## config.mk

```make
export PLATFORM = asap7
export DESIGN_NAME = vram_arbiter
export DESIGN_NICKNAME = d
export VERILOG_FILES = /design/src/rtl/vga_pkg.sv /design/src/rtl/vram_bank_ctrl.sv /design/src/rtl/vram_arbiter.sv
export SDC_FILE = /design/constraint.sdc
export NUM_CORES = 1
export LEC_CHECK = 0
export BUFFER_PORTS_ARGS = -buffer_cell BUFx2_ASAP7_75t_R
export CORE_AREA = 2.5 2.5 12 12.2
export CORNER = TC
export DETAILED_ROUTE_END_ITERATION = 10
export DIE_AREA = 0 0 14.5 14.7
export PLACE_DENSITY = 0.65
export SYNTH_ARGS = -nofsm -noshare
export SYNTH_HDL_FRONTEND = slang
export SYNTH_SLANG_ARGS = --single-unit
```

## constraint.sdc

```tcl
# times in ps, capacitances in fF
create_clock -name clk -period 290 [get_ports clk]
set_input_delay 58 -clock clk [delete_from_list [all_inputs] [get_ports clk]]
set_output_delay 58 -clock clk [all_outputs]
set_load 1 [all_outputs]
```

## src/rtl/vga_pkg.sv

```systemverilog
// Shared VGA/VRAM definitions: geometry, widths,
// bank encodings and the arbiter grant-source type.
package vga_pkg;

  localparam int unsigned H_ACTIVE = 800;
  localparam int unsigned V_ACTIVE = 600;

  localparam int unsigned ADDR_W = 19;
  localparam int unsigned DATA_W = 12;

  localparam logic BANK_0 = 1'b0;
  localparam logic BANK_1 = 1'b1;

  typedef enum logic [1:0] {
    SRC_NONE,
    SRC_DISP,
    SRC_WR,
    SRC_WR_FORCED
  } grant_src_e;

endpackage

```

## src/rtl/vram_bank_ctrl.sv

```systemverilog
// Double-buffer bank control: latches swap requests
// and flips the display bank only at end of frame.
module vram_bank_ctrl
  import vga_pkg::*;
(
  input  logic clk,
  input  logic rst,
  input  logic swap_req,
  input  logic frame_end,
  output logic disp_bank,
  output logic swap_done
);

  logic pend_q, pend_d;
  logic bank_q, bank_d;
  logic done_q, done_d;
  logic do_swap;

  assign do_swap = frame_end & (pend_q | swap_req);

  // Next state: swap on frame end, else latch a request
  always_comb begin
    pend_d = pend_q;
    bank_d = bank_q;
    done_d = do_swap;
    if (do_swap) begin
      pend_d = 1'b0;
      bank_d = ~bank_q;
    end else if (swap_req) begin
      pend_d = 1'b1;
    end
  end

  // Bank state registers
  always_ff @(posedge clk or negedge rst) begin
    if (!rst) begin
      pend_q <= 1'b0;
      bank_q <= BANK_0;
      done_q <= 1'b0;
    end else begin
      pend_q <= pend_d;
      bank_q <= bank_d;
      done_q <= done_d;
    end
  end

  assign disp_bank = bank_q;
  assign swap_done = done_q;

endmodule

```

## src/rtl/vram_arbiter.sv

```systemverilog
// VRAM arbiter: display reads first, writer gets a
// forced slot after STARVE_LIMIT denied cycles.
module vram_arbiter
  import vga_pkg::*;
#(
  parameter int unsigned AW = ADDR_W,
  parameter int unsigned DW = DATA_W,
  parameter int unsigned STARVE_LIMIT = 8,
  parameter bit WR_BLANK_ONLY = 1'b0
) (
  input  logic          clk,
  input  logic          rst,
  input  logic          blank,
  input  logic          frame_end,
  input  logic          disp_req,
  input  logic [AW-1:0] disp_addr,
  output logic          disp_gnt,
  output logic          disp_rvalid,
  output logic [DW-1:0] disp_rdata,
  input  logic          wr_valid,
  input  logic [AW-1:0] wr_addr,
  input  logic [DW-1:0] wr_data,
  output logic          wr_ready,
  input  logic          swap_req,
  output logic          swap_done,
  output logic          disp_bank,
  output logic          mem_en,
  output logic          mem_we,
  output logic [AW:0]   mem_addr,
  output logic [DW-1:0] mem_wdata,
  input  logic [DW-1:0] mem_rdata
);

  localparam logic [7:0] LIMIT = 8'(STARVE_LIMIT);

  grant_src_e    src;
  logic          wr_elig;
  logic          forced;
  logic [7:0]    starve_q, starve_d;
  logic          en_q, en_d;
  logic          we_q, we_d;
  logic [AW:0]   addr_q, addr_d;
  logic [DW-1:0] wdata_q, wdata_d;
  logic [1:0]    rd_q;
  logic          bank;

  vram_bank_ctrl u_bank (
    .clk       (clk),
    .rst       (rst),
    .swap_req  (swap_req),
    .frame_end (frame_end),
    .disp_bank (bank),
    .swap_done (swap_done)
  );

  assign wr_elig = !WR_BLANK_ONLY || blank;
  assign forced  = wr_valid && !WR_BLANK_ONLY
                && (starve_q == LIMIT);

  // Priority grant; nothing is granted while in reset
  always_comb begin
    src = SRC_NONE;
    if (rst) begin
      if (forced)
        src = SRC_WR_FORCED;
      else if (disp_req)
        src = SRC_DISP;
      else if (wr_valid && wr_elig)
        src = SRC_WR;
    end
  end

  assign disp_gnt = (src == SRC_DISP);
  assign wr_ready = (src == SRC_WR)
                 || (src == SRC_WR_FORCED);

  // Starvation counter: counts only denied eligible writes
  always_comb begin
    starve_d = '0;
    if (wr_valid && !WR_BLANK_ONLY
        && src == SRC_DISP) begin
      if (starve_q >= LIMIT)
        starve_d = LIMIT;
      else
        starve_d = starve_q + 8'd1;
    end
  end

  // Next memory command built from this cycle's grant
  always_comb begin
    en_d    = (src != SRC_NONE);
    we_d    = wr_ready;
    addr_d  = {bank, disp_addr};
    wdata_d = '0;
    if (wr_ready) begin
      addr_d  = {~bank, wr_addr};
      wdata_d = wr_data;
    end
  end

  // Registered command, counter and read-valid pipe
  always_ff @(posedge clk or negedge rst) begin
    if (!rst) begin
      starve_q <= '0;
      en_q     <= 1'b0;
      we_q     <= 1'b0;
      addr_q   <= '0;
      wdata_q  <= '0;
      rd_q     <= '0;
    end else begin
      starve_q <= starve_d;
      en_q     <= en_d;
      we_q     <= we_d;
      addr_q   <= addr_d;
      wdata_q  <= wdata_d;
      rd_q     <= {rd_q[0], disp_gnt};
    end
  end

  assign mem_en      = en_q;
  assign mem_we      = we_q;
  assign mem_addr    = addr_q;
  assign mem_wdata   = wdata_q;
  assign disp_rvalid = rd_q[1];
  assign disp_rdata  = rd_q[1] ? mem_rdata : '0;
  assign disp_bank   = bank;

endmodule

```

## asap7_excerpts/config.mk

```make
# From asap7/config.mk (excerpt)
# A value set with ?= is a default, which the design's own settings replace.
export DONT_USE_CELLS          = *x1p*_ASAP7* *xp*_ASAP7*
export DONT_USE_CELLS          += SDF* ICG*
export IO_PLACER_H             ?= M4
export IO_PLACER_V             ?= M5
export MIN_ROUTING_LAYER       ?= M2
export MIN_CLK_ROUTING_LAYER   ?= M4
export MAX_ROUTING_LAYER       ?= M7
```

## asap7_excerpts/tech.lef

```lef
# From asap7/lef/asap7_tech_1x_201209.lef (excerpt)
LAYER M2
  TYPE ROUTING ;
  DIRECTION HORIZONTAL ;
  WIDTH 0.018 ;
  PITCH 0.045 0.036 ;
END M2
LAYER M3
  TYPE ROUTING ;
  DIRECTION VERTICAL ;
  PITCH 0.036 ;
  WIDTH 0.018 ;
END M3
LAYER M4
  TYPE ROUTING ;
  DIRECTION HORIZONTAL ;
  PITCH 0.048 ;
  WIDTH 0.024 ;
END M4
LAYER M5
  TYPE ROUTING ;
  DIRECTION VERTICAL ;
  PITCH 0.048 ;
  WIDTH 0.024 ;
END M5
LAYER M6
  TYPE ROUTING ;
  DIRECTION HORIZONTAL ;
  PITCH 0.064 ;
  WIDTH 0.032 ;
END M6
LAYER M7
  TYPE ROUTING ;
  DIRECTION VERTICAL ;
  PITCH 0.064 ;
  WIDTH 0.032 ;
  TYPE ROUTING ;
  DIRECTION VERTICAL ;
END M7
# From asap7/lef/asap7sc7p5t_28_R_1x_220121a.lef (excerpt)
SITE asap7sc7p5t
  CLASS CORE ;
  SIZE 0.054 BY 0.270 ;
END asap7sc7p5t
```

## asap7_excerpts/setRC.tcl

```tcl
# From asap7/setRC.tcl (excerpt)
# kohm/um and fF/um, for estimates until the routed wires are extracted.
set_layer_rc -layer M2 -resistance 4.62311E-02 -capacitance 1.84542E-01
set_layer_rc -layer M3 -resistance 3.63251E-02 -capacitance 1.53955E-01
set_layer_rc -layer M4 -resistance 2.03083E-02 -capacitance 1.89434E-01
set_layer_rc -layer M5 -resistance 1.93005E-02 -capacitance 1.71593E-01
set_layer_rc -layer M6 -resistance 1.18619E-02 -capacitance 1.76146E-01
set_layer_rc -layer M7 -resistance 1.25311E-02 -capacitance 1.47030E-01
set_wire_rc -signal -resistance 3.23151E-02 -capacitance 1.73323E-01
set_wire_rc -clock -resistance 5.13971E-02 -capacitance 1.44549E-01
```

## asap7_excerpts/cells.lib

```liberty
/* Excerpt of the cell library that the flow read, with its values unchanged. Cells: for some kinds
   of gate, the type with the most instances after synthesis of the first run. Some cells of the
   worst setup path after synthesis of the first run are included. Some of that path's arcs have
   their delay table, with only the index points near the path's slews and loads. Units and nominal
   conditions, the same in each file, are given once. Everything else is left out. */
/* asap7/lib/NLDM/asap7sc7p5t_INVBUF_RVT_TT_nldm_220122.lib.gz */
library (asap7sc7p5t_INVBUF_RVT_TT_nldm_211120) {
  delay_model : table_lookup;
  capacitive_load_unit (1,ff);
  leakage_power_unit : "1pW";
  time_unit : "1ps";
  voltage_unit : "1V";
  nom_temperature : 25;
  nom_voltage : 0.7;
  operating_conditions (PVT_0P7V_25C) {
    process : 1;
    temperature : 25;
    voltage : 0.7;
  }
  lu_table_template (delay_template_7x7_x1) {
    variable_1 : input_net_transition;
    variable_2 : total_output_net_capacitance;
  }
  cell (BUFx2_ASAP7_75t_R) {
    area : 0.0729;
    pin (Y) {
      direction : output;
      function : "A";
      timing () {
        related_pin : "A";
        timing_sense : positive_unate;
        timing_type : combinational;
        cell_rise (delay_template_7x7_x1) {
          index_1 ("20, 40");
          index_2 ("2.88, 5.76, 11.52");
          values ( \
            "25.515, 31.5351, 43.0399", \
            "31.04, 37.1229, 48.6769" \
          );
        }
      }
    }
    pin (A) {
      direction : input;
      capacitance : 0.534279;
    }
  }
  cell (INVx1_ASAP7_75t_R) {
    area : 0.04374;
    leakage_power () {
      value : 51.1588;
    }
    pin (Y) {
      direction : output;
      function : "!A";
    }
    pin (A) {
      direction : input;
      capacitance : 0.619928;
    }
  }
}
/* asap7/lib/NLDM/asap7sc7p5t_OA_RVT_TT_nldm_211120.lib.gz */
library (asap7sc7p5t_OA_RVT_TT_nldm_211120) {
  lu_table_template (delay_template_7x7_x1) {
    variable_1 : input_net_transition;
    variable_2 : total_output_net_capacitance;
  }
  cell (OA211x2_ASAP7_75t_R) {
    area : 0.11664;
    pin (Y) {
      direction : output;
      function : "(A1 * B * C) + (A2 * B * C)";
      timing () {
        related_pin : "A2";
        timing_sense : positive_unate;
        timing_type : combinational;
        cell_rise (delay_template_7x7_x1) {
          index_1 ("20, 40, 80");
          index_2 ("1.44, 2.88");
          values ( \
            "29.9906, 34.1595", \
            "35.6082, 39.7212", \
            "43.3734, 47.622" \
          );
        }
      }
    }
    pin (A1) {
      direction : input;
      capacitance : 0.488092;
    }
    pin (A2) {
      direction : input;
      capacitance : 0.516908;
    }
    pin (B) {
      direction : input;
      capacitance : 0.393812;
    }
    pin (C) {
      direction : input;
      capacitance : 0.404454;
    }
  }
}
/* asap7/lib/NLDM/asap7sc7p5t_SEQ_RVT_TT_nldm_220123.lib */
library (asap7sc7p5t_SEQ_RVT_TT_nldm_220123) {
  lu_table_template (delay_template_7x7) {
    variable_1 : input_net_transition;
    variable_2 : total_output_net_capacitance;
  }
  cell (DFFASRHQNx1_ASAP7_75t_R) {
    area : 0.37908;
    leakage_power () {
      value : 288.555;
    }
    pin (QN) {
      direction : output;
      function : "IQN";
      timing () {
        related_pin : "CLK";
        timing_sense : non_unate;
        timing_type : rising_edge;
        cell_fall (delay_template_7x7) {
          index_1 ("5, 10");
          index_2 ("1.44, 2.88, 5.76");
          values ( \
            "58.133, 67.2161, 80.6453", \
            "59.8579, 68.9454, 82.3745" \
          );
        }
      }
    }
    pin (CLK) {
      direction : input;
      capacitance : 0.462899;
    }
    pin (D) {
      direction : input;
      capacitance : 0.561679;
    }
    pin (RESETN) {
      direction : input;
      capacitance : 0.73979;
    }
    pin (SETN) {
      direction : input;
      capacitance : 1.07945;
    }
    ff (IQN,IQNN) {
      clear : "!SETN";
      clocked_on : "CLK";
      next_state : "!D";
      preset : "!RESETN";
    }
  }
}
/* asap7/lib/NLDM/asap7sc7p5t_SIMPLE_RVT_TT_nldm_211120.lib.gz */
library (asap7sc7p5t_SIMPLE_RVT_TT_nldm_211120) {
  lu_table_template (delay_template_7x7_x1) {
    variable_1 : input_net_transition;
    variable_2 : total_output_net_capacitance;
  }
  cell (AND2x2_ASAP7_75t_R) {
    area : 0.08748;
    leakage_power () {
      value : 149.786;
    }
    pin (Y) {
      direction : output;
      function : "(A * B)";
    }
    pin (A) {
      direction : input;
      capacitance : 0.483326;
    }
    pin (B) {
      direction : input;
      capacitance : 0.526322;
    }
  }
  cell (AND2x4_ASAP7_75t_R) {
    area : 0.1458;
    pin (Y) {
      direction : output;
      function : "(A * B)";
      timing () {
        related_pin : "A";
        timing_sense : positive_unate;
        timing_type : combinational;
        cell_fall (delay_template_7x7_x1) {
          index_1 ("40, 80");
          index_2 ("2.88, 5.76, 11.52");
          values ( \
            "31.4456, 34.5488, 39.899", \
            "40.9609, 44.3947, 49.9435" \
          );
        }
      }
    }
    pin (A) {
      direction : input;
      capacitance : 1.02282;
    }
    pin (B) {
      direction : input;
      capacitance : 0.986417;
    }
  }
  cell (NAND3x1_ASAP7_75t_R) {
    area : 0.16038;
    pin (Y) {
      direction : output;
      function : "(!A) + (!B) + (!C)";
      timing () {
        related_pin : "C";
        timing_sense : negative_unate;
        timing_type : combinational;
        cell_rise (delay_template_7x7_x1) {
          index_1 ("5, 10");
          index_2 ("1.44, 2.88");
          values ( \
            "17.3499, 23.2327", \
            "19.0814, 24.9986" \
          );
        }
      }
    }
    pin (A) {
      direction : input;
      capacitance : 1.29358;
    }
    pin (B) {
      direction : input;
      capacitance : 1.26033;
    }
    pin (C) {
      direction : input;
      capacitance : 1.208;
    }
  }
}
```

### Cells and area after synthesis of the first run, for the excerpt's cell types

Cells by type:

| cell type | count | area (sq um) |
|---|---|---|
| AND2x2 | 55 | 4.811 |
| DFFASRHQNx1 | 43 | 16.300 |
| INVx1 | 43 | 1.881 |
| BUFx2 | 12 | 0.875 |
| NAND3x1 | 1 | 0.160 |
| AND2x4 | 1 | 0.146 |
| OA211x2 | 1 | 0.117 |
| types not in the excerpt (17) | 69 | 8.209 |
| all cells | 225 | 32.499 |

### Worst setup path after synthesis of the first run, arc by arc

No wires, ideal clock.

| start of the path | value |
|---|---|
| path type | register -> output |
| launch clock arrival | 0.0 ps |

Arc by arc:

| cell type | timing arc | edges | slew at the input (ps) | fanout | output load (fF) | arc delay (ps) | arrival at the output (ps) |
|---|---|---|---|---|---|---|---|
| DFFASRHQNx1 | CLK->QN | rise->fall | 0.0 | 4 | 3.47 | 68.2 | 68.2 |
| AND2x4 | A->Y | fall->fall | 41.9 | 2 | 2.17 | 31.1 | 99.4 |
| NAND3x1 | C->Y | fall->rise | 9.6 | 3 | 1.55 | 19.4 | 118.8 |
| BUFx2 | A->Y | rise->rise | 26.3 | 10 | 5.26 | 32.3 | 151.0 |
| OA211x2 | A2->Y | rise->rise | 27.0 | 2 | 1.56 | 32.3 | 183.3 |

| at the end point | value |
|---|---|
| arrival time | 183.3 ps |
| required time | 232.0 ps |
| path slack | 48.7 ps |

==> results.json, run 1 <==
{
  "max-vdd-ir-drop_v": 0.002201,
  "yosysTopAreaCell": "DFFASRHQNx1",
  "cts-root-buf": "BUFx2",
  "clkPwrFrac_pct": 23.9,
  "clock_skew_ps": 6.696,
  "die_x_um": 14.50,
  "area_growth_pct": 40.02,
  "finalCriticalPeriod_ps": 279.6,
  "p_sw_share_pct": 32.65,
  "ioPinCount": 120,
  "final_core_util_pct": 50.96,
  "globalplace.congestion": 0.5248,
  "initial_utilization_pct": 36.39,
  "dp_hpwl_um": 759.5,
  "ys_seq_elements": 43,
  "grt_overflow": 0,
  "hold_viol": 0,
  "first_iter_violations": 86,
  "drv_cap": 0,
  "final_antenna_net_count": 0,
  "coreArea_um2": 89.30,
  "r2r_slack_ps": 49,
  "comb_power_share_pct": 30.5,
  "cp-end-kind": "primary output",
  "slowest_stage": "DFFASRHQNx1",
  "synth_area_leaders": "DFFASRHQNx1 50%, AND2x2 15%, AO221x2 9.4%",
  "switchingPower_uw": 107.1,
  "grt_max_degree": 46,
  "most-common-layout-cells": "122 x BUFx2, 55 x AND2x2, 43 x INVx1, 43 x DFFASRHQNx1, 43 x TIEHIx1",
  "grt_pass1_wl_um": 1366,
  "finalCritPeriodShare_pct": 96.42,
  "yosys_warnings": 1,
  "seq_area_frac_synth_pct": 50.16,
  "clock_sinks": 43,
  "cts_htree_levels": 2,
  "status": "finished, final reports clean",
  "placement.io_buffers": 118,
  "first_pass_iters": 4,
  "max_stage_delay_ps": 71,
  "setup_viol": 0,
  "path_cells": "AND2x4, NAND3x2, OA211x2, BUFx3",
  "vias_per_cell": 5.621,
  "holdBufCountCts": 0,
  "grt_pass1_vias": 2530,
  "grtUsageTotal_pct": 5.145,
  "power_density_mw_per_mm2": 7205,
  "nNetsFinal": 458,
  "cts_buffers": 5,
  "die_area_um2": 213.2,
  "crit_required_ps": 232,
  "power_uw": 327.9,
  "drv_slew": 0,
  "rsz0062_at_grt": "false",
  "wl_um": 931,
  "worstSetupPathType": "flop to primary output",
  "p_int_uw": 220.8,
  "final_common_cell": "BUFx2",
  "tns_ps": 0,
  "cts_tree": "done",
  "critPathLaunchType": "flop",
  "worstMarginPinSlew_ps": 78.87,
  "wire_per_inst_um": 2.028,
  "slew_headroom_pct": 75.35,
  "clk_latency_ps": 56,
  "num-fill-cells": 512,
  "die_y_um": 14.70,
  "drive_gt1_share_pct": 57.33,
  "p_seq_share_pct": 45.5,
  "path_clk_slew_ps": 42,
  "drc_errors": 0,
  "cts_buffer_depth": 2,
  "row_count": 35,
  "syn_area_per_cell_um2": 0.1444,
  "cp_max_fo": 2,
  "p_leak_uw": 0.03152,
  "critPathArrivalTime_ps": 222,
  "syn_inst": 225,
  "synth_area_um2": 32.50,
  "diodes": 0,
  "vias": 2580,
  "fmax_ghz": 3.576,
  "synth_cell_type_count": 24,
  "synth.top_cell.area_share_pct": 50.16,
  "min_path_type": "input port to flop"
}
## final timing paths
check | from | end | cells past startpoint
max in group asynchronous | rst | mem_addr[10]$_DFF_PN0_ | 2
min | wr_data[9] | mem_wdata[9]$_DFF_PN0_ | 2
max reg2reg | starve_q[3]$_DFF_PN0_ | mem_addr[12]$_DFF_PN0_ | 4
min reg2reg | rd_q[0]$_DFF_PN0_ | rd_q[1]$_DFF_PN0_ | 1
max | starve_q[2]$_DFF_PN0_ | disp_gnt | 4
min in group asynchronous | rst | starve_q[2]$_DFF_PN0_ | 2
## cell families after synthesis
logic type	synth area share, %
AOI/OAI and AO/OA	12.92
xor gates and xnor gates	0.9870
buffers and inverters	10.09
DFF	50.16
other	0.1346
and+or+nand+nor	25.71
## worst max-delay path: cells and delay by family, from the launching register on
| kind | cells | cell delay [ps] |
|---|---|---|
| AOI/OAI and AO/OA | 1 | 31 |
| buffers and inverters | 1 | 19 |
| DFF | 1 | 71 |
| and+or+nand+nor | 2 | 43 |
## layout make-up
| cell class | instances | area (um^2) | area share, % |
|---|---|---|---|
| inverter | 43 | 1.881 | 4.133 |
| tap | 70 | 2.041 | 4.486 |
| clock buffer | 5 | 0.3645 | 0.8010 |
| clock inverter | 2 | 0.1604 | 0.3525 |
| timing repair buffer | 131 | 9.871 | 21.69 |
| tie | 43 | 1.881 | 4.133 |
| sequential | 43 | 16.30 | 35.82 |
| multi-input combinational | 122 | 13.01 | 28.58 |
## cells in the mapped netlist, drive strengths merged
library cell   n
XOR2           1
AO221         19
AND4           2
BUF           16
AOI221         1
AOI211         1
INV           43
OA21           3
TIEHI          1
OA211          1
AND2          56
XNOR2          1
AO31           1
DFFASRHQN     43
OAI21          1
AND5           1
NAND2          1
AND3          31
NAND3          1
OR3            1
## state kept, by name (all words and copies together), names as in the netlist
name	count
u_bank.swap_done	1
rd_q	2
mem_addr	20
mem_we	1
starve_q	4
u_bank.pend_q	1
mem_wdata	12
mem_en	1
u_bank.disp_bank	1
## through the flow
| stage | hold slack [ps] | setup slack [ps] | cell area (um^2) | std cells |
|---|---|---|---|---|
| finish | 7.507 | 10.39 | 45.50 | 459 |
| global route | 4.556 | 0.9845 | 45.50 | 459 |
| CTS | 5.895 | 2.905 | 45.36 | 459 |
| detailed placement | 47.28 | 36.45 | 44.48 | 448 |
| global placement | 46.93 | 37.54 | 44.48 | 448 |
| floorplan | 36.84 | 48.65 | 34.34 | 267 |
## timing repair
item                                    in CTS  in global routing
gates resized for setup                      0                  2
pin swaps                                    0                  3
endpoints found under the setup margin       2                  1
setup buffers                                4                  0
## power groups by stage
stage | Sequential, uW | Clock [uW] | Combinational (uW)
floorplan | 153 | 0 | 58.1
global placement | 154 | 0 | 100
detailed placement | 154 | 0 | 101
CTS | 149 | 80.0 | 102
global route | 150 | 83.7 | 107
finish | 149 | 78.5 | 100
## per-layer routing
metal | GRT usage (%) | wire length (um)
M7 | 0 | 0
M6 | 0 | 0
M5 | 3.680 | 104
M4 | 4.321 | 163
M3 | 8.814 | 358
M2 | 8.973 | 304
Power figures use the tool's default switching activity.
==> run 2, diff against run 1 <==
--- a/config.mk
+++ b/config.mk
@@ -6,11 +6,11 @@
 export NUM_CORES = 1
 export LEC_CHECK = 0
 export BUFFER_PORTS_ARGS = -buffer_cell BUFx2_ASAP7_75t_R
-export CORE_AREA = 2.5 2.5 12 12.2
+export CORE_AREA = 2.5 2.5 13.9 10.7
 export CORNER = TC
 export DETAILED_ROUTE_END_ITERATION = 10
-export DIE_AREA = 0 0 14.5 14.7
-export PLACE_DENSITY = 0.65
+export DIE_AREA = 0 0 16.4 13.2
+export GPL_TIMING_DRIVEN = 0
 export SYNTH_ARGS = -nofsm -noshare
 export SYNTH_HDL_FRONTEND = slang
 export SYNTH_SLANG_ARGS = --single-unit
==> results.json, run 2 (same netlist as run 1, synthesis figures left out) <==
{
  "status": "finished, final reports clean",
  "min_path_type": "input port to asynchronous set/reset pin",
  "placement.io_buffers": 118,
  "rr_endpoint": "mem_addr[12]$_DFF_PN0_",
  "final_antenna_net_count": 0,
  "ioPinCount": 120,
  "grt_overflow": 0,
  "finalCriticalPeriod_ps": 279.4,
  "wire_per_inst_um": 2.046,
  "cts_tree": "done",
  "power_density_mw_per_mm2": 7736,
  "cts-root-buf": "BUFx4",
  "drc_errors": 0,
  "drv_cap": 0,
  "most-common-layout-cells": "132 x BUFx2, 54 x AND2x2, 43 x DFFASRHQNx1, 43 x TIEHIx1, 42 x INVx1",
  "cts_htree_levels": 2,
  "area_growth_pct": 43.47,
  "fin_area_um2": 46.63,
  "crit_path_start": "starve_q[1]$_DFF_PN0_",
  "critPathArrivalTime_ps": 221,
  "path_clk_slew_ps": 26,
  "r2r-start": "starve_q[3]$_DFF_PN0_",
  "clk_latency_ps": 57,
  "vias": 2604,
  "max-vdd-ir-drop_v": 0.002265,
  "whs_ps": 9.004,
  "r2r_cells": 6,
  "power_uw": 360.7,
  "grtUsageTotal_pct": 5.117,
  "wl_um": 943,
  "die_x_um": 16.40,
  "row_count": 29,
  "nNetsFinal": 471,
  "first_pass_iters": 4,
  "grt_pass1_vias": 2537,
  "largest_reg_flops": 20,
  "dp_hpwl_um": 753.3,
  "cp_max_fo": 3,
  "r2r_slack_ps": 37,
  "p_leak_uw": 0.03365,
  "die_area_um2": 216.5,
  "slowest_stage": "DFFASRHQNx1",
  "crit_end": "disp_gnt",
  "path_cells": "AND2x4, NAND3x2, OA211x2, BUFx3",
  "cts_buffers": 5,
  "fmax_ghz": 3.578,
  "cts_buffer_depth": 2,
  "final_core_util_pct": 52.51,
  "grt_pass1_wl_um": 1372,
  "num-fill-cells": 510,
  "coreArea_um2": 88.79,
  "grt_max_degree": 49,
  "diodes": 0,
  "critPathLaunchType": "flop",
  "rsz0062_at_grt": "false",
  "clock_sinks": 43,
  "drv_slew": 0,
  "dpl_worst_slack_ps": -65.78,
  "clock_skew_ps": 3.858,
  "vias_per_cell": 5.649,
  "drive_gt1_share_pct": 59.06,
  "setup_viol": 0,
  "worstSetupPathType": "flop to primary output",
  "setup_slack_ps": 10.55,
  "finalCritPeriodShare_pct": 96.36,
  "slew_headroom_pct": 70.61,
  "max_stage_delay_ps": 67,
  "first_iter_violations": 49,
  "cp-end-kind": "primary output",
  "final_common_cell": "BUFx2",
  "placed_area_um2": 44.63,
  "crit_required_ps": 232,
  "globalplace.congestion": 0.5327,
  "worstMarginPinSlew_ps": 94.06,
  "hold_viol": 0,
  "die_y_um": 13.20,
  "initial_utilization_pct": 36.60
}
-- run 2: cell types whose count changed in the layout (fill, tap and decap cells not counted) --
cell / delta
AND2x2: -1
AND2x4: +1
BUFx2: +10
BUFx3: -4
BUFx4: +5
BUFx6f: +4
INVx1: -1
INVx2: +1
INVx3: -1
-- run 2: worst min-delay path by stage --
stage / cells after the start / to / slack, ps / start
2_1_floorplan: 0 / mem_addr[0]$_DFF_PN0_ / 37 / rst
3_3_place_gp: 1 / rd_q[1]$_DFF_PN0_ / 47 / rd_q[0]$_DFF_PN0_
3_5_place_dp: 1 / rd_q[1]$_DFF_PN0_ / 48 / rd_q[0]$_DFF_PN0_
4_1_cts: 1 / u_bank.pend_q$_DFFE_PN0P_ / 0.1 / rst
5_1_grt: 2 / mem_addr[15]$_DFF_PN0_ / 7 / rst
6_report: 2 / mem_addr[17]$_DFF_PN0_ / 9 / rst
-- run 2: layout make-up --
class | instances | area, um^2 | area share [%]
plain buffers | 14 | 1.239 | 2.658
clock buffers | 7 | 0.7873 | 1.689
clock inverters | 1 | 0.08748 | 0.1876
inverters | 43 | 1.895 | 4.065
multi-input cells | 122 | 13.06 | 28.02
flip-flops and latches | 43 | 16.30 | 34.96
well taps | 58 | 1.691 | 3.627
tie cells | 43 | 1.881 | 4.034
repair buffers | 130 | 9.681 | 20.76
-- run 2: power breakdown --
group          internal, uW  leakage (uW)  switching [uW]
Sequential              144       0.00716            5.66
Clock                  50.7       0.00107            57.4
Combinational          58.5        0.0254            44.3
Total                   253        0.0337             107
-- run 2: through the flow --
step	cells	TNS, ps
6_report	461	0
5_1_grt	461	0
4_1_cts	456	-2.635
3_5_place_dp	443	-610.8
3_3_place_gp	443	-541.9
2_1_floorplan	267	0
-- run 2: routing by layer --
metal	global-route usage, %	vias up	wire length (um)
M5	4.058	2	119
M1	-	1034	-
M3	8.123	163	348
M7	0	-	0
M4	3.609	73	136
M2	9.899	1332	338
M6	0	0	0
-- run 2: what timing repair did --
action / 4_1_cts / 5_1_grt
hold buffers: 0 / 4
endpoints found under the setup margin: 2 / 1
pin swaps: 3 / 3
setup buffers: 6 / 2
resized for setup: 12 / 0
hold endpoints to repair: 0 / 5
gates cloned: 0 / 0
-- run 2: critical path, delay by kind of cell (launching register included) --
family                 cells  cell delay [ps]
buffers and inverters      1               18
flip-flops                 1               67
AND/OR/NAND/NOR            2               46
AO/OA/AOI/OAI              1               31
